$ cat src/rtl/ddr_axi_write_master.sv
// ddr_axi_write_master
//   AXI4 write master that drains the 256-bit DDR write FIFO into DDR.
//   A job (start address + byte length) is split into INCR bursts of at most
//   MAX_BURST_LEN beats that never cross a 4 KB boundary. Up to MAX_OUTSTANDING
//   bursts may await their B response. axi_idle reports that no job is active
//   and no responses are pending.
//
// Ports
//   clk, rst_n                 clock, asynchronous active-low reset
//   ddr_conf                   job request, accepted on its rising edge while idle
//   ddr_st_addr, ddr_len       job start byte address / length in bytes
//   fifo_empty, fifo_rd_req,
//   fifo_data                  write FIFO (read data valid one cycle after pop)
//   m_axi_aw*, m_axi_w*,
//   m_axi_b*                   AXI4 write address / data / response channels
//   axi_idle                   no job active and no B responses outstanding
//   wr_err, wr_err_clr         sticky error on non-OKAY bresp (optional)
//
// Build option
//   DDR_WR_RESP_CHK_EN: adds wr_err / wr_err_clr; otherwise bresp is ignored.
module ddr_axi_write_master #(
  parameter int DDR_ADDR_LEN     = 32,
  parameter int SINGLE_LEN       = 24,
  parameter int C_AXI_DATA_WIDTH = 256,
  parameter int MAX_BURST_LEN    = 16,
  parameter int MAX_OUTSTANDING  = 4
) (
  input  logic                          clk,
  input  logic                          rst_n,
  input  logic                          ddr_conf,
  input  logic [DDR_ADDR_LEN-1:0]       ddr_st_addr,
  input  logic [SINGLE_LEN-1:0]         ddr_len,
  input  logic                          fifo_empty,
  output logic                          fifo_rd_req,
  input  logic [C_AXI_DATA_WIDTH-1:0]   fifo_data,
  output logic [DDR_ADDR_LEN-1:0]       m_axi_awaddr,
  output logic [7:0]                    m_axi_awlen,
  output logic [2:0]                    m_axi_awsize,
  output logic [1:0]                    m_axi_awburst,
  output logic                          m_axi_awvalid,
  input  logic                          m_axi_awready,
  output logic [C_AXI_DATA_WIDTH-1:0]   m_axi_wdata,
  output logic [C_AXI_DATA_WIDTH/8-1:0] m_axi_wstrb,
  output logic                          m_axi_wlast,
  output logic                          m_axi_wvalid,
  input  logic                          m_axi_wready,
  input  logic [1:0]                    m_axi_bresp,
  input  logic                          m_axi_bvalid,
  output logic                          m_axi_bready,
  output logic                          axi_idle
`ifdef DDR_WR_RESP_CHK_EN
  ,
  output logic                          wr_err,
  input  logic                          wr_err_clr
`endif
);

  localparam int BPB      = C_AXI_DATA_WIDTH / 8;
  localparam int SIZE_LOG = $clog2(BPB);
  localparam int OUT_W    = $clog2(MAX_OUTSTANDING + 1);

  typedef enum logic [1:0] {IDLE, ADDR, DATA, DRAIN} state_t;

  state_t                      state_reg, state_next;
  logic                        conf_reg;
  logic [DDR_ADDR_LEN-1:0]     addr_reg;
  logic [7:0]                  awlen_reg;
  logic [SINGLE_LEN-1:0]       rem_reg;      // beats left after the current burst
  logic [OUT_W-1:0]            out_reg;
  logic [8:0]                  req_cnt_reg;  // FIFO pops issued for this burst
  logic [8:0]                  sent_cnt_reg; // W beats accepted for this burst
  logic                        inflight_reg; // pop issued last cycle, data arrives now
  logic [1:0]                  skid_cnt_reg;
  logic                        skid_wr_reg, skid_rd_reg;
  logic [C_AXI_DATA_WIDTH-1:0] skid_mem [2];

  logic                        job_accept, aw_hs, w_hs, load_burst;
  logic [SINGLE_LEN:0]         len_round;
  logic [SINGLE_LEN-1:0]       total_beats, ld_rem;
  logic [DDR_ADDR_LEN-1:0]     ld_addr;
  logic [8:0]                  burst_cur, ld_burst;
  logic [2:0]                  skid_after_pop;

  // Largest legal burst from address a with rem beats left.
  function automatic logic [8:0] burst_beats(input logic [11:0] a,
                                             input logic [SINGLE_LEN-1:0] rem);
    logic [12:0] to_4k;
    logic [31:0] lim;
    to_4k = (13'd4096 - {1'b0, a}) >> SIZE_LOG;
    lim   = 32'(MAX_BURST_LEN);
    if (32'(to_4k) < lim) lim = 32'(to_4k);
    if (32'(rem) < lim)   lim = 32'(rem);
    return lim[8:0];
  endfunction

  assign job_accept  = (state_reg == IDLE) && ddr_conf && !conf_reg;
  assign len_round   = {1'b0, ddr_len} + (SINGLE_LEN+1)'(BPB - 1);
  assign total_beats = SINGLE_LEN'(len_round >> SIZE_LOG);
  assign aw_hs       = m_axi_awvalid && m_axi_awready;
  assign w_hs        = m_axi_wvalid && m_axi_wready;
  assign burst_cur   = {1'b0, awlen_reg} + 9'd1;

  always_comb begin
    state_next = state_reg;
    load_burst = 1'b0;
    ld_addr    = addr_reg;
    ld_rem     = rem_reg;
    case (state_reg)
      IDLE: if (job_accept) begin
        if (total_beats != '0) begin
          state_next = ADDR;
          load_burst = 1'b1;
          ld_addr    = ddr_st_addr & ~DDR_ADDR_LEN'(BPB - 1);
          ld_rem     = total_beats;
        end else begin
          // Zero-length job: one DRAIN cycle gives the single-cycle idle pulse.
          state_next = DRAIN;
        end
      end
      ADDR: if (aw_hs) state_next = DATA;
      DATA: if (w_hs && m_axi_wlast) begin
        if (rem_reg != '0) begin
          state_next = ADDR;
          load_burst = 1'b1;
          ld_addr    = addr_reg + (DDR_ADDR_LEN'(burst_cur) << SIZE_LOG);
        end else begin
          state_next = DRAIN;
        end
      end
      DRAIN: if (out_reg == '0) state_next = IDLE;
      default: state_next = IDLE;
    endcase
  end

  assign ld_burst = burst_beats(ld_addr[11:0], ld_rem);

  always_ff @(posedge clk or negedge rst_n) begin
    if (!rst_n) begin
      state_reg <= IDLE;
      conf_reg  <= 1'b0;
      addr_reg  <= '0;
      awlen_reg <= '0;
      rem_reg   <= '0;
    end else begin
      state_reg <= state_next;
      // Edge detector only samples while idle so a request seen while busy is dropped.
      conf_reg  <= (state_reg == IDLE) ? ddr_conf : 1'b1;
      if (load_burst) begin
        addr_reg  <= ld_addr;
        awlen_reg <= 8'(ld_burst - 9'd1);
        rem_reg   <= ld_rem - SINGLE_LEN'(ld_burst);
      end
    end
  end

  always_ff @(posedge clk or negedge rst_n) begin
    if (!rst_n) begin
      out_reg <= '0;
    end else begin
      case ({aw_hs, m_axi_bvalid})
        2'b10:   out_reg <= out_reg + OUT_W'(1);
        2'b01:   out_reg <= out_reg - OUT_W'(1);
        default: out_reg <= out_reg;
      endcase
    end
  end

  // AW: fields come from registers loaded on entry to ADDR, so they are stable
  // while awvalid waits; outstanding can only fall during ADDR, so once raised
  // awvalid stays up until the handshake.
  assign m_axi_awvalid = (state_reg == ADDR) && (out_reg < OUT_W'(MAX_OUTSTANDING));
  assign m_axi_awaddr  = addr_reg;
  assign m_axi_awlen   = awlen_reg;
  assign m_axi_awsize  = 3'(SIZE_LOG);
  assign m_axi_awburst = 2'b01;
  assign m_axi_bready  = 1'b1;
  assign axi_idle      = (state_reg == IDLE) && (out_reg == '0);

  // Occupancy counts the entry leaving this cycle so a pop can be issued
  // every cycle while the master streams at full rate.
  assign skid_after_pop = {1'b0, skid_cnt_reg} + {2'b0, inflight_reg} - {2'b0, w_hs};
  assign fifo_rd_req    = (state_reg == DATA) && !fifo_empty &&
                          (skid_after_pop < 3'd2) && (req_cnt_reg < burst_cur);

  assign m_axi_wvalid = (skid_cnt_reg != 2'd0);
  assign m_axi_wdata  = skid_mem[skid_rd_reg];
  assign m_axi_wstrb  = '1;
  assign m_axi_wlast  = m_axi_wvalid && (sent_cnt_reg == {1'b0, awlen_reg});

  always_ff @(posedge clk or negedge rst_n) begin
    if (!rst_n) begin
      req_cnt_reg  <= '0;
      sent_cnt_reg <= '0;
      inflight_reg <= 1'b0;
      skid_cnt_reg <= '0;
      skid_wr_reg  <= 1'b0;
      skid_rd_reg  <= 1'b0;
    end else begin
      inflight_reg <= fifo_rd_req;
      skid_cnt_reg <= skid_after_pop[1:0];
      if (inflight_reg) skid_wr_reg <= ~skid_wr_reg;
      if (w_hs)         skid_rd_reg <= ~skid_rd_reg;
      if (aw_hs) begin
        req_cnt_reg  <= '0;
        sent_cnt_reg <= '0;
      end else begin
        if (fifo_rd_req) req_cnt_reg  <= req_cnt_reg + 9'd1;
        if (w_hs)        sent_cnt_reg <= sent_cnt_reg + 9'd1;
      end
    end
  end

  for (genvar gi = 0; gi < 2; gi++) begin : g_skid
    always_ff @(posedge clk) begin
      if (inflight_reg && (skid_wr_reg == 1'(gi))) skid_mem[gi] <= fifo_data;
    end
  end

`ifdef DDR_WR_RESP_CHK_EN
  always_ff @(posedge clk or negedge rst_n) begin
    if (!rst_n)                                    wr_err <= 1'b0;
    else if (m_axi_bvalid && m_axi_bresp != 2'b00) wr_err <= 1'b1;
    else if (wr_err_clr)                           wr_err <= 1'b0;
  end
`else
  logic unused_bresp;
  assign unused_bresp = ^m_axi_bresp;
`endif

endmodule

$ cat config.mk
export PLATFORM = asap7
export DESIGN_NAME = ddr_axi_write_master
export DESIGN_NICKNAME = d
export VERILOG_FILES = /design/src/rtl/ddr_axi_write_master.sv
export SDC_FILE = /design/constraint.sdc
export NUM_CORES = 1
export LEC_CHECK = 0
export BUFFER_PORTS_ARGS = -buffer_cell BUFx2_ASAP7_75t_R
export CAP_MARGIN = 40
export CORE_ASPECT_RATIO = 1.5
export CORE_MARGIN = 1
export CORE_UTILIZATION = 47
export CORNER = TC
export CTS_CLUSTER_DIAMETER = 8
export DETAILED_ROUTE_END_ITERATION = 8
export PLACE_DENSITY = 0.83
export SLEW_MARGIN = 0
export SYNTH_ARGS = -nofsm -noshare
export SYNTH_HDL_FRONTEND = slang
export SYNTH_SLANG_ARGS = --single-unit
$ cat constraint.sdc
# times in ps, capacitances in fF
create_clock -name clk -period 960 [get_ports clk]
set_input_delay 96 -clock clk [delete_from_list [all_inputs] [get_ports clk]]
set_output_delay 96 -clock clk [all_outputs]
set_load 2 [all_outputs]
==> report_table.html, run 1 <==
<table>
<tr><th>Metric</th><th>Value</th></tr>
<tr><th colspan="2">Setup path</th></tr>
<tr><td>Start-to-end type of the worst setup path</td><td>flop to flop</td></tr>
<tr><td>CP Cell Sequence</td><td>OR3x1, NAND2x1, FAx1, INVx1, OR5x1, AND4x1, AND5x1, OA31x2, OAI21x1, AND4x1, AOI211x1, AND4x1, MAJx2, OA222x2, OA31x2, AND3x1, AND2x2, AND3x1, XNOR2x2</td></tr>
<tr><td>Worst r2r src</td><td>m_axi_awlen[0]</td></tr>
<tr><td>Most frequent cell on the critical path</td><td>AND4x1</td></tr>
<tr><td>Required time of the critical path</td><td>1032 ps</td></tr>
<tr><td>Highest fanout seen on the critical path</td><td>14</td></tr>
<tr><td>Stage delay of the slowest cell on the critical path</td><td>96 ps</td></tr>
<tr><td>Master of the slowest instance on the critical path</td><td>DFFASRHQNx1</td></tr>
<tr><td>Data arrival time at the worst-slack endpoint</td><td>roughly 900 ps</td></tr>
<tr><td>Crit path from</td><td>m_axi_awlen[0]</td></tr>
<tr><td>Type of origin of the critical path</td><td>flop</td></tr>
<tr><td>Crit. End Element</td><td>flop</td></tr>
<tr><th colspan="2">Finish</th></tr>
<tr><td>Post-layout net count</td><td>between 4000 and 5000</td></tr>
<tr><td>Filler cell count</td><td>roughly 4300</td></tr>
<tr><td>Number of antenna cells inserted</td><td>0</td></tr>
<tr><td>Fraction of layout instances using a drive strength above 1</td><td>between 20% and 30%</td></tr>
<tr><td>Layout overhead on the synthesized area</td><td>14.2%</td></tr>
<tr><td>Number of flip-flops under the largest register name</td><td>512</td></tr>
<tr><td>Non-filler instance count after layout</td><td>between 4000 and 5000</td></tr>
<tr><th colspan="2">Timing</th></tr>
<tr><td>Share of the clock period used by the worst path after layout</td><td>a little under nine tenths</td></tr>
<tr><td>Relative slew slack</td><td>-13.1%</td></tr>
<tr><td>F_max</td><td>1.21 GHz</td></tr>
<tr><td>Aggregate negative setup slack</td><td>0 ps</td></tr>
<tr><td>Final worst slack</td><td>between 100 and 150 ps</td></tr>
<tr><td>Max-slew violation count</td><td>46</td></tr>
<tr><td>Setup skew after layout</td><td>9.58 ps</td></tr>
<tr><td>Actual slew at the worst max-slew pin</td><td>between 300 and 400 ps</td></tr>
<tr><td>Unrepaired setup endpoints after global routing</td><td>no</td></tr>
<tr><td>Final Hold Violating Endpoints</td><td>0</td></tr>
<tr><td>Post-layout min period</td><td>829 ps</td></tr>
<tr><td>Final setup violation count</td><td>0</td></tr>
<tr><th colspan="2">Drt</th></tr>
<tr><td>DR DRC count</td><td>0</td></tr>
<tr><td>Detailed-route vias per instance</td><td>a little under 7</td></tr>
<tr><td>DR iter-0 viols</td><td>between 600 and 700</td></tr>
<tr><td>Final ANT Viol Nets</td><td>0</td></tr>
<tr><td>Via total after detailed routing</td><td>approximately 29000</td></tr>
<tr><td>1st-pass router iterations</td><td>6</td></tr>
<tr><td>Post-DR wirelength/cell</td><td>2.20 µm</td></tr>
<tr><td>DRT Wirelength</td><td>around 9200 µm</td></tr>
<tr><th colspan="2">Logic synthesis</th></tr>
<tr><td>Top cell types by occurrence after synthesis</td><td>AO21x1 (601), NOR2x1 (543), DFFHQNx1 (512)</td></tr>
<tr><td>Gate count of the mapped netlist</td><td>approximately 3300</td></tr>
<tr><td>Register area share after synthesis</td><td>43.7%</td></tr>
<tr><td>Most common cell in the netlist</td><td>AO21x1</td></tr>
<tr><td>Post-synthesis sequential element count</td><td>between 600 and 700</td></tr>
<tr><td>Yosys warns</td><td>1</td></tr>
<tr><td>Synth cell types</td><td>48</td></tr>
<tr><td>Post-Synthesis Mean Instance Area</td><td>around 0.13 µm²</td></tr>
<tr><td>Area contributors post-synth</td><td>DFFHQNx1 (36%), AO21x1 (13%), NOR2x1 (11%)</td></tr>
<tr><td>Cell type contributing the most total cell area after synthesis</td><td>DFFHQNx1</td></tr>
<tr><td>Share of the synthesized area in the top cell type</td><td>between 30% and 40%</td></tr>
<tr><td>Async S/R FF share, synth</td><td>15.0%</td></tr>
<tr><td>Post-synthesis instance area</td><td>between 400 and 500 µm²</td></tr>
<tr><td>Main synth FF type</td><td>DFFHQNx1</td></tr>
<tr><th colspan="2">Placed design</th></tr>
<tr><td>Pre-CTS WS</td><td>between 100 and 150 ps</td></tr>
<tr><td>Total of buffers placed on input and output ports</td><td>just over 600</td></tr>
<tr><td>Cell Count Post-Placement</td><td>a little over 4000</td></tr>
<tr><td>HPWL after DPL</td><td>6920 µm</td></tr>
<tr><td>Placer's final routability congestion estimate</td><td>~0.58</td></tr>
<tr><th colspan="2">Power</th></tr>
<tr><td>Leak pwr</td><td>406 nW</td></tr>
<tr><td>Areal power density over the cells</td><td>8180 nW/µm²</td></tr>
<tr><td>IR drop worst, VDD</td><td>2760 µV</td></tr>
<tr><th colspan="2">Die</th></tr>
<tr><td>Placement Rows</td><td>~140</td></tr>
<tr><td>Initial cell density of the core</td><td>between 40% and 50%</td></tr>
<tr><td>IO Count</td><td>660</td></tr>
<tr><td>Chip Height</td><td>around 39 µm</td></tr>
<tr><td>Placeable core region</td><td>about 890 µm²</td></tr>
<tr><td>Die boundary width</td><td>between 20 and 30 µm</td></tr>
<tr><td>Die Area</td><td>approximately 1000 µm²</td></tr>
<tr><th colspan="2">Run</th></tr>
<tr><td>Max capacitance violation total</td><td>0</td></tr>
<tr><th colspan="2">Global route</th></tr>
<tr><td>Maximum number of pins on one net before global-route repair</td><td>180</td></tr>
<tr><td>Via count of the first global-routing pass</td><td>between 20000 and 30000</td></tr>
<tr><td>Total track usage</td><td>roughly a tenth</td></tr>
<tr><td>Global-route wire length before repair</td><td>roughly 14000 µm</td></tr>
<tr><td>Total congestion overflow after global routing</td><td>0</td></tr>
<tr><th colspan="2">Run status</th></tr>
<tr><td>Violated checks</td><td>slew limit</td></tr>
<tr><td>Result of the run</td><td>finished with violations</td></tr>
<tr><th colspan="2">Clocking</th></tr>
<tr><td>Clock buffers created by TritonCTS</td><td>35</td></tr>
<tr><td>CTS Buffer Depth</td><td>3</td></tr>
<tr><td>Clock-pin slew reported for the worst setup and hold paths after clock tree synthesis</td><td>17 ps</td></tr>
<tr><td>Number of cells upsized or downsized after cts</td><td>0</td></tr>
<tr><td>Latest clock arrival within the worst-skew pair</td><td>95 ps</td></tr>
<tr><td>Clock sink count</td><td>602</td></tr>
<tr><td>Hold buffer count at cts</td><td>0</td></tr>
<tr><td>Root buffer selected by CTS</td><td>BUFx8</td></tr>
<tr><td>Number of H-tree branching levels</td><td>2</td></tr>
<tr><td>Clock tree from TritonCTS</td><td>done</td></tr>
<tr><td>Number of buffers inserted to repair setup after CTS</td><td>0</td></tr>
<tr><th colspan="2">Min path</th></tr>
<tr><td>Class of the tightest hold or removal check</td><td>primary input to asynchronous set/reset pin</td></tr>
</table>
==> critical path, delay by kind of cell (launching register included) <==
kind                     cells  cell delay (ps)
adder cells (fa/ha/maj)      2               65
buffers and inverters        1               45
flip-flops                   1               96
AO/OA/AOI/OAI                5              173
AND/OR/NAND/NOR             10              397
XOR/XNOR                     1               25
==> cell families after synthesis <==
group / after synthesis / share of synthesized area (%)
and+or+nand+nor: 1093 / 23.2
AOI/OAI and AO/OA: 980 / 22.4
DFF: 602 / 43.7
buffers and inverters: 596 / 8.01
xor gates and xnor gates: 62 / 2.37
adders and majority gates: 9 / 0.333
other: 2 / 0.0208
==> per-layer routing <==
metal	vias up	track usage [%]	part of all wire [%]	wire length [µm]
M7	-	0	0	0
M6	0	0	0	0
M5	6	3.79	6.0	548
M4	378	5.18	14	1300
M3	1690	21.0	47	4310
M2	14981	21.8	33	3060
M1	11732	-	-	-
==> final cells by class <==
type                       instances  area [µm²]  share of cell area, %
clock inverter                    14        2.80                  0.584
tie                              128        5.60                   1.17
sequential                       602         183                   38.2
clock buffer                      46        12.0                   2.50
multi-input combinational       2144         203                   42.3
timing repair buffer             639        50.0                   10.4
inverter                         342        15.0                   3.13
tap                              270        7.87                   1.64
==> through the flow <==
step / area, µm² / util, % / total power [mW] / hold WS, ps
6_report: 480 / 54.0 / 3.92 / 11.0
5_1_grt: 480 / 54.0 / 4.05 / 2.54
4_1_cts: 478 / 53.8 / 3.92 / 2.34
3_5_place_dp: 463 / 52.2 / 3.39 / 62.7
3_3_place_gp: 462 / 52.1 / 3.37 / 62.0
2_1_floorplan: 426 / - / 2.96 / 58.2
==> worst paths after layout <==
check	end	slack, ps	depth (start not counted)
max	rem_reg[22]	131	19
min	rem_reg[21]	11	1
max reg2reg	rem_reg[22]	131	19
min reg2reg	rem_reg[23]	62	1
max in group asynchronous	m_axi_awaddr[10]	792	3
min in group clk	skid_mem[0][125]	19	2
==> power by group <==
group	switching, mW	total [mW]	internal [mW]	leakage [nW]
clock network	0.275	0.548	0.273	21.0
logic	0.926	1.94	1.01	255
registers	0.231	1.44	1.20	130
total	1.43	3.92	2.49	406
==> cells in the final DEF (no fill, tap or decap), types with 8 or more instances in the layout <==
cell and count:
TIEHIx1 126, AND2x2 53, AND5x1 12, INVx1 340
BUFx2 618, XOR2x2 13, DFFHQNx1 512, AND3x1 62
OA211x2 12, OA21x2 284, OR4x1 16, XNOR2x2 48
OAI21x1 26, NOR2x1 543, DFFASRHQNx1 90, AO21x1 601
AND4x1 36, OR3x1 34, BUFx16f 31, BUFx3 9
BUFx10 8, AOI21x1 16, AO32x1 12, NAND2x1 301
OR2x2 19
Power figures use the tool's default switching activity.
==> run 2: changes to the inputs <==
--- a/config.mk
+++ b/config.mk
@@ -5,7 +5,7 @@
 export SDC_FILE = /design/constraint.sdc
 export NUM_CORES = 1
 export LEC_CHECK = 0
-export BUFFER_PORTS_ARGS = -buffer_cell BUFx2_ASAP7_75t_R
+export BUFFER_PORTS_ARGS = -buffer_cell BUFx4_ASAP7_75t_R
 export CAP_MARGIN = 40
 export CORE_ASPECT_RATIO = 1.5
 export CORE_MARGIN = 1
==> run 2 against run 1 <==
- the flow still finishes with violations (slew limit)
- sequential share of layout area shrank 1.6 points
- critical endpoint unchanged
- die area stayed put
- flip-flop and latch count unchanged
- routed wire length rose by 2.1%
- combinational power is 8% higher
==> report_table.html, run 2 (synthesis gave the netlist of run 1 again) <==
<table>
<tr><th>Metric</th><th>Value</th></tr>
<tr><th colspan="2">Drt</th></tr>
<tr><td>1st-pass router iterations</td><td>4 (-2)</td></tr>
<tr><td>DR iter-0 viols</td><td>723 (+16%)</td></tr>
<tr><td>Final ANT Viol Nets</td><td>0 (unchanged)</td></tr>
<tr><td>Post-DR wirelength/cell</td><td>2.24 µm (+1.9%)</td></tr>
<tr><td>DR DRC count</td><td>0 (unchanged)</td></tr>
<tr><td>DRT Wirelength</td><td>9400 µm (+2.1%)</td></tr>
<tr><td>Via total after detailed routing</td><td>28875 (+0.31%)</td></tr>
<tr><td>Detailed-route vias per instance</td><td>6.88 (about the same)</td></tr>
<tr><th colspan="2">Global route</th></tr>
<tr><td>Via count of the first global-routing pass</td><td>26827 (+2.8%)</td></tr>
<tr><td>M3 Resource Use GR</td><td>21.6% (+0.66 points)</td></tr>
<tr><td>M4 routing resource usage after global routing</td><td>5.23% (+0.045 points)</td></tr>
<tr><td>Global-route wire length before repair</td><td>14200 µm (+2.1%)</td></tr>
<tr><td>Routing usage on M2</td><td>22.0% (+0.25 points)</td></tr>
<tr><td>Total track usage</td><td>10.8% (+0.26 points)</td></tr>
<tr><td>Total congestion overflow after global routing</td><td>0 (unchanged)</td></tr>
<tr><td>Layer carrying the most global-route usage</td><td>M2</td></tr>
<tr><td>Maximum number of pins on one net before global-route repair</td><td>121 (-33%)</td></tr>
<tr><th colspan="2">Finish</th></tr>
<tr><td>Layout overhead on the synthesized area</td><td>19.0%</td></tr>
<tr><td>Post-layout net count</td><td>4220 (+0.095%)</td></tr>
<tr><td>Top library cells by usage in the layout, fill and taps aside</td><td>BUFx4 (614), AO21x1 (601), NOR2x1 (543)</td></tr>
<tr><td>Non-filler instance count after layout</td><td>4194 (+0.22%)</td></tr>
<tr><td>Number of flip-flops under the largest register name</td><td>512 (unchanged)</td></tr>
<tr><td>Most common cell after layout, fill and taps aside</td><td>BUFx4</td></tr>
<tr><td>Area of combinational cells with multiple inputs</td><td>203 µm² (unchanged)</td></tr>
<tr><td>Sequential cell area in the final layout</td><td>183 µm² (unchanged)</td></tr>
<tr><td>Filler cell count</td><td>4398 (+1.5%)</td></tr>
<tr><td>Fraction of layout instances using a drive strength above 1</td><td>29.7% (+0.16 points)</td></tr>
<tr><td>Number of antenna cells inserted</td><td>0 (unchanged)</td></tr>
<tr><th colspan="2">Run status</th></tr>
<tr><td>Violated checks</td><td>slew limit</td></tr>
<tr><td>Result of the run</td><td>finished with violations</td></tr>
<tr><th colspan="2">Setup path</th></tr>
<tr><td>Highest fanout seen on the critical path</td><td>14 (unchanged)</td></tr>
<tr><td>Crit. End Element</td><td>flop</td></tr>
<tr><td>Worst r2r src</td><td>m_axi_awlen[0]</td></tr>
<tr><td>Worst setup slack for register-to-register paths</td><td>135 ps (+4 ps)</td></tr>
<tr><td>Number of cells on the worst reg-to-reg path</td><td>19 (unchanged)</td></tr>
<tr><td>Start-to-end type of the worst setup path</td><td>flop to flop</td></tr>
<tr><td>Data arrival time at the worst-slack endpoint</td><td>900 ps (about the same)</td></tr>
<tr><td>Required time of the critical path</td><td>1035 ps (+3 ps)</td></tr>
<tr><td>Capturing point of the worst reg2reg path</td><td>rem_reg[22]</td></tr>
<tr><td>Type of origin of the critical path</td><td>flop</td></tr>
<tr><th colspan="2">Clocking</th></tr>
<tr><td>Clock buffers created by TritonCTS</td><td>36 (+2.9%)</td></tr>
<tr><td>Number of cells upsized or downsized after cts</td><td>0 (unchanged)</td></tr>
<tr><td>Clock tree from TritonCTS</td><td>done</td></tr>
<tr><td>Root buffer selected by CTS</td><td>BUFx8</td></tr>
<tr><td>Number of H-tree branching levels</td><td>2 (unchanged)</td></tr>
<tr><td>CTS Buffer Depth</td><td>3 (unchanged)</td></tr>
<tr><td>Clock sink count</td><td>602 (unchanged)</td></tr>
<tr><td>Clock-pin slew reported for the worst setup and hold paths after clock tree synthesis</td><td>17 ps (about the same)</td></tr>
<tr><td>Latest clock arrival within the worst-skew pair</td><td>97 ps (+2 ps)</td></tr>
<tr><td>Hold buffer count at cts</td><td>0 (unchanged)</td></tr>
<tr><td>Number of buffers inserted to repair setup after CTS</td><td>0 (unchanged)</td></tr>
<tr><th colspan="2">Timing</th></tr>
<tr><td>Aggregate negative setup slack</td><td>0 ps (unchanged)</td></tr>
<tr><td>F_max</td><td>1.21 GHz (+0.48%)</td></tr>
<tr><td>Setup skew after layout</td><td>10.6 ps (+1.01 ps)</td></tr>
<tr><td>Final setup violation count</td><td>0 (unchanged)</td></tr>
<tr><td>Max-slew violation count</td><td>41 (-11%)</td></tr>
<tr><td>Post-layout min period</td><td>825 ps (-3.97 ps)</td></tr>
<tr><td>Unrepaired setup endpoints after global routing</td><td>no</td></tr>
<tr><td>Final Hold Violating Endpoints</td><td>0 (unchanged)</td></tr>
<tr><td>Hold slack</td><td>12.6 ps (+1.64 ps)</td></tr>
<tr><td>Share of the clock period used by the worst path after layout</td><td>85.9% (-0.41 points)</td></tr>
<tr><td>Actual slew at the worst max-slew pin</td><td>332 ps (-30.4 ps)</td></tr>
<tr><td>Relative slew slack</td><td>-3.63% (+9.5 points)</td></tr>
<tr><th colspan="2">Die</th></tr>
<tr><td>Die boundary width</td><td>26.4 µm (unchanged)</td></tr>
<tr><td>Placeable core region</td><td>888 µm² (unchanged)</td></tr>
<tr><td>Placement Rows</td><td>135 (unchanged)</td></tr>
<tr><td>Chip Height</td><td>38.6 µm (unchanged)</td></tr>
<tr><td>Initial cell density of the core</td><td>47.3% (unchanged)</td></tr>
<tr><td>Die Area</td><td>1020 µm² (unchanged)</td></tr>
<tr><td>IO Count</td><td>660 (unchanged)</td></tr>
<tr><th colspan="2">Power</th></tr>
<tr><td>Power consumption</td><td>4.13 mW (+5.3%)</td></tr>
<tr><td>IR drop worst, VDD</td><td>2730 µV (-1.0%)</td></tr>
<tr><td>Leak pwr</td><td>442 nW (+8.8%)</td></tr>
<tr><td>Areal power density over the cells</td><td>8270 nW/µm² (+1.0%)</td></tr>
<tr><th colspan="2">Placed design</th></tr>
<tr><td>Total of buffers placed on input and output ports</td><td>614 (unchanged)</td></tr>
<tr><td>Cell Count Post-Placement</td><td>4126 (+0.12%)</td></tr>
<tr><td>HPWL after DPL</td><td>7160 µm (+3.5%)</td></tr>
<tr><td>Placer's final routability congestion estimate</td><td>0.586 (+1.5%)</td></tr>
<tr><th colspan="2">Run</th></tr>
<tr><td>Max capacitance violation total</td><td>0 (unchanged)</td></tr>
<tr><th colspan="2">Min path</th></tr>
<tr><td>Class of the tightest hold or removal check</td><td>primary input to asynchronous set/reset pin</td></tr>
</table>
-- run 2: cell count changes in the layout (fill, tap and decap cells not counted), sizes merged --
cell / change
CKINVDC: +4
INV: -2
BUF: +7
-- run 2: metal layers --
metal / wire [µm] / part of all wire, %
M2: 3140 / 33
M3: 4420 / 47
M4: 1250 / 13
M5: 588 / 6.3
M6: 0 / 0
M7: 1 / 0.011
-- run 2: stage by stage --
| stage | util [%] | instance area [µm²] | setup slack [ps] |
|---|---|---|---|
| after global placement | 54.1 | 480 | 135 |
| after CTS | 56.2 | 499 | 145 |
| final | 56.3 | 500 | 135 |
| after global routing | 56.3 | 500 | 119 |
| after detailed placement | 54.2 | 482 | 129 |
| after floorplan | - | 426 | 237 |
-- run 2: cell type report --
class	count	share of cell area, %
Clock buffer	50	2.74
Clock inverter	16	0.790
Inverter	342	3.00
Multi-Input combinational cell	2144	40.6
Sequential cell	602	36.7
Tap cell	270	1.57
Tie cell	128	1.12
Timing Repair Buffer	642	13.5
-- run 2: worst max path at each step --
stage                        start             end  cells after the start
floorplan               ddr_len[5]  m_axi_awlen[3]                     19
CTS                 m_axi_awlen[0]     rem_reg[22]                     19
global route        m_axi_awlen[0]     rem_reg[22]                     19
finish              m_axi_awlen[0]     rem_reg[22]                     19
detailed placement      ddr_len[4]  m_axi_awlen[3]                     17
global placement        ddr_len[4]  m_axi_awlen[3]                     17
-- run 2: worst max-delay path: stages (launching register included) --
cell	delay [ps]
DFFASRHQNx1	95
OR3x1	77
NAND2x1	42
FAx1	32
INVx1	45
OR5x1	35
AND4x1	30
AND5x1	39
OA31x2	30
OAI21x1	10
AND4x1	24
AOI211x1	43
AND4x1	50
MAJx2	32
OA222x2	38
OA31x2	50
AND3x1	41
AND2x2	31
AND3x1	28
XNOR2x2	25
-- run 2: where the power goes --
group | internal [mW] | switching (mW)
logic | 1.17 | 0.925
registers | 1.20 | 0.233
clock network | 0.316 | 0.289
==> run 3: changes to the inputs <==
--- a/config.mk
+++ b/config.mk
@@ -9,11 +9,12 @@
 export CAP_MARGIN = 40
 export CORE_ASPECT_RATIO = 1.5
 export CORE_MARGIN = 1
-export CORE_UTILIZATION = 47
+export CORE_UTILIZATION = 56
 export CORNER = TC
 export CTS_CLUSTER_DIAMETER = 8
 export DETAILED_ROUTE_END_ITERATION = 8
-export PLACE_DENSITY = 0.83
+export PLACE_DENSITY = 0.94
+export REMOVE_ABC_BUFFERS = 1
 export SLEW_MARGIN = 0
 export SYNTH_ARGS = -nofsm -noshare
 export SYNTH_HDL_FRONTEND = slang
==> run 3 against run 2 <==
- the run now ends clean
- via count rose by 1.9%
- clock skew rose by 1.0 ps
- global-route usage rose by 1.6 points
- flip-flop and latch count did not move
- core utilization rose by 11 points
- worst hold slack improved by 12 ps
- non-clock buffer count rose by 1
- power rose by 0.18%
- routed wire length fell by 2.5%
- sequential share of layout area barely moved
- sequential power barely moved
- clock-buffer cell count did not move
- largest power group unchanged
==> report_table.html, run 3 (synthesis gave the netlist of run 1 again) <==
<table>
<tr><th>Metric</th><th>Value</th></tr>
<tr><th colspan="2">Timing</th></tr>
<tr><td>Share of the clock period used by the worst path after layout</td><td>85.7% (-0.28 points)</td></tr>
<tr><td>F_max</td><td>1.22 GHz (+0.32%)</td></tr>
<tr><td>Relative slew slack</td><td>5.35% (+9.0 points)</td></tr>
<tr><td>Final setup violation count</td><td>0 (unchanged)</td></tr>
<tr><td>Unrepaired setup endpoints after global routing</td><td>no</td></tr>
<tr><td>Actual slew at the worst max-slew pin</td><td>303 ps (-28.7 ps)</td></tr>
<tr><td>Aggregate negative setup slack</td><td>0 ps (unchanged)</td></tr>
<tr><td>Max-slew violation count</td><td>0 (-100%)</td></tr>
<tr><td>Final Hold Violating Endpoints</td><td>0 (unchanged)</td></tr>
<tr><td>Setup skew after layout</td><td>11.6 ps (+1.02 ps)</td></tr>
<tr><td>Hold slack</td><td>24.3 ps (+11.7 ps)</td></tr>
<tr><td>Post-layout min period</td><td>822 ps (-2.64 ps)</td></tr>
<tr><th colspan="2">Finish</th></tr>
<tr><td>Number of antenna cells inserted</td><td>0 (unchanged)</td></tr>
<tr><td>Most common cell after layout, fill and taps aside</td><td>BUFx4</td></tr>
<tr><td>Area of combinational cells with multiple inputs</td><td>203 µm² (unchanged)</td></tr>
<tr><td>Layout overhead on the synthesized area</td><td>19.0% (about the same)</td></tr>
<tr><td>Filler cell count</td><td>3302 (-25%)</td></tr>
<tr><td>Top library cells by usage in the layout, fill and taps aside</td><td>BUFx4 (614), AO21x1 (601), NOR2x1 (543)</td></tr>
<tr><td>Number of flip-flops under the largest register name</td><td>512 (unchanged)</td></tr>
<tr><td>Final instance area</td><td>500 µm² (about the same)</td></tr>
<tr><td>Post-layout net count</td><td>4222 (+0.047%)</td></tr>
<tr><td>Sequential cell area in the final layout</td><td>183 µm² (unchanged)</td></tr>
<tr><td>Fraction of layout instances using a drive strength above 1</td><td>29.7% (+0.036 points)</td></tr>
<tr><th colspan="2">Setup path</th></tr>
<tr><td>Start-to-end type of the worst setup path</td><td>flop to flop</td></tr>
<tr><td>CP Buf/Inv Count</td><td>1 (unchanged)</td></tr>
<tr><td>Stage delay of the slowest cell on the critical path</td><td>93 ps (-2 ps)</td></tr>
<tr><td>Master of the slowest instance on the critical path</td><td>DFFASRHQNx1</td></tr>
<tr><td>Data arrival time at the worst-slack endpoint</td><td>894 ps (-7 ps)</td></tr>
<tr><td>Required time of the critical path</td><td>1031 ps (-4 ps)</td></tr>
<tr><td>Most frequent cell on the critical path</td><td>AND4x1</td></tr>
<tr><td>Type of origin of the critical path</td><td>flop</td></tr>
<tr><td>Worst path top cell family by delay</td><td>simple AND/OR/NAND/NOR gates</td></tr>
<tr><td>Highest fanout seen on the critical path</td><td>14 (unchanged)</td></tr>
<tr><td>CP Cell Sequence</td><td>OR3x1, NAND2x1, FAx1, INVx1, OR5x1, AND4x1, AND5x1, OA31x2, OAI21x1, AND4x1, AOI211x1, AND4x1, MAJx2, OA222x2, OA31x2, AND3x1, AND2x2, AND3x1, XNOR2x2</td></tr>
<tr><td>Crit. End Element</td><td>flop</td></tr>
<tr><th colspan="2">Clocking</th></tr>
<tr><td>Clock tree from TritonCTS</td><td>done</td></tr>
<tr><td>CTS Buffer Depth</td><td>3 (unchanged)</td></tr>
<tr><td>Number of cells upsized or downsized after cts</td><td>0 (unchanged)</td></tr>
<tr><td>Clock buffers created by TritonCTS</td><td>37 (+2.8%)</td></tr>
<tr><td>Clock-pin slew reported for the worst setup and hold paths after clock tree synthesis</td><td>21 ps (+3 ps)</td></tr>
<tr><td>Number of buffers inserted to repair setup after CTS</td><td>0 (unchanged)</td></tr>
<tr><td>Clock sink count</td><td>602 (unchanged)</td></tr>
<tr><td>Hold buffer count at cts</td><td>0 (unchanged)</td></tr>
<tr><td>Root buffer selected by CTS</td><td>BUFx8</td></tr>
<tr><td>Latest clock arrival within the worst-skew pair</td><td>96 ps (about the same)</td></tr>
<tr><td>Number of H-tree branching levels</td><td>2 (unchanged)</td></tr>
<tr><th colspan="2">Drt</th></tr>
<tr><td>Final ANT Viol Nets</td><td>0 (unchanged)</td></tr>
<tr><td>M3 wire length</td><td>4330 µm (-2.1%)</td></tr>
<tr><td>Routed M2 length</td><td>2820 µm (-10%)</td></tr>
<tr><td>M4 wire length</td><td>1630 µm (+30%)</td></tr>
<tr><td>Detailed-route vias per instance</td><td>7.05 (+2.5%)</td></tr>
<tr><td>DR iter-0 viols</td><td>757 (+4.7%)</td></tr>
<tr><td>DR DRC count</td><td>0 (unchanged)</td></tr>
<tr><td>DRT Wirelength</td><td>9170 µm (-2.5%)</td></tr>
<tr><td>Via total after detailed routing</td><td>29432 (+1.9%)</td></tr>
<tr><td>1st-pass router iterations</td><td>4 (unchanged)</td></tr>
<tr><td>Post-DR wirelength/cell</td><td>2.20 µm (-2.0%)</td></tr>
<tr><th colspan="2">Power</th></tr>
<tr><td>Leak pwr</td><td>445 nW (+0.65%)</td></tr>
<tr><td>IR drop worst, VDD</td><td>4020 µV (+47%)</td></tr>
<tr><td>Areal power density over the cells</td><td>8280 nW/µm² (+0.17%)</td></tr>
<tr><th colspan="2">Global route</th></tr>
<tr><td>Global-route wire length before repair</td><td>14000 µm (-1.7%)</td></tr>
<tr><td>Via count of the first global-routing pass</td><td>27840 (+3.8%)</td></tr>
<tr><td>Total congestion overflow after global routing</td><td>0 (unchanged)</td></tr>
<tr><td>Maximum number of pins on one net before global-route repair</td><td>169 (+40%)</td></tr>
<tr><td>Total track usage</td><td>12.4% (+1.6 points)</td></tr>
<tr><th colspan="2">Die</th></tr>
<tr><td>Die Area</td><td>866 µm² (-15%)</td></tr>
<tr><td>Placement Rows</td><td>123 (-8.9%)</td></tr>
<tr><td>IO Count</td><td>660 (unchanged)</td></tr>
<tr><td>Initial cell density of the core</td><td>56.7% (+9.4 points)</td></tr>
<tr><td>Placeable core region</td><td>741 µm² (-17%)</td></tr>
<tr><td>Die boundary width</td><td>24.4 µm (-7.8%)</td></tr>
<tr><td>Chip Height</td><td>35.5 µm (-8.0%)</td></tr>
<tr><th colspan="2">Placed design</th></tr>
<tr><td>HPWL after DPL</td><td>6750 µm (-5.7%)</td></tr>
<tr><td>Total of buffers placed on input and output ports</td><td>614 (unchanged)</td></tr>
<tr><td>Placed instance area</td><td>481 µm² (-0.15%)</td></tr>
<tr><td>Placer's final routability congestion estimate</td><td>0.600 (+2.4%)</td></tr>
<tr><th colspan="2">Run</th></tr>
<tr><td>Max capacitance violation total</td><td>0 (unchanged)</td></tr>
<tr><th colspan="2">Run status</th></tr>
<tr><td>Result of the run</td><td>complete, no violations</td></tr>
<tr><th colspan="2">Min path</th></tr>
<tr><td>Class of the tightest hold or removal check</td><td>primary input to flop</td></tr>
</table>
## run 3: cell types whose count changed in the layout (fill, tap and decap cells not counted), sizes merged
cell	delta
BUF	+1
CKINVDC	-2
INV	+3
## run 3: cell type report
cell class | count | share of cell area [%]
multi-input combinational | 2144 | 40.6
sequential | 602 | 36.7
timing repair buffer | 643 | 13.8
inverter | 342 | 3.00
clock buffer | 50 | 2.63
tap | 246 | 1.43
tie | 128 | 1.12
clock inverter | 17 | 0.796
## run 3: worst paths after layout
check                          startpoint          endpoint  slack [ps]  depth (start not counted)
max                        m_axi_awlen[0]       rem_reg[22]         138                         19
min                        fifo_data[131]  skid_mem[1][131]          24                          2
min reg2reg                   rem_reg[15]       rem_reg[15]          62                          1
min in group asynchronous           rst_n    req_cnt_reg[3]          29                          1
max reg2reg                m_axi_awlen[0]       rem_reg[22]         138                         19
max in group asynchronous           rst_n   m_axi_awaddr[9]         848                          1
## run 3: power breakdown
group	total, mW	internal [mW]	switching, mW
sequential	1.44	1.20	0.232
clock	0.596	0.303	0.293
combinational	2.11	1.18	0.932
## run 3: layer usage
metal	GRT usage [%]	vias to the layer above
M2	24.8	15400
M7	0	-
M6	0	0
M1	-	11750
M4	8.23	345
M3	24.6	1933
M5	3.28	4
## run 3: stage by stage
step	util [%]	cells	setup slack, ps	power (mW)
2_1_floorplan	-	3216	-1083	2.99
3_3_place_gp	64.7	4097	133	3.51
3_5_place_dp	64.9	4100	123	3.54
4_1_cts	67.2	4167	147	4.13
5_1_grt	67.5	4172	111	4.27
6_report	67.5	4172	138	4.14
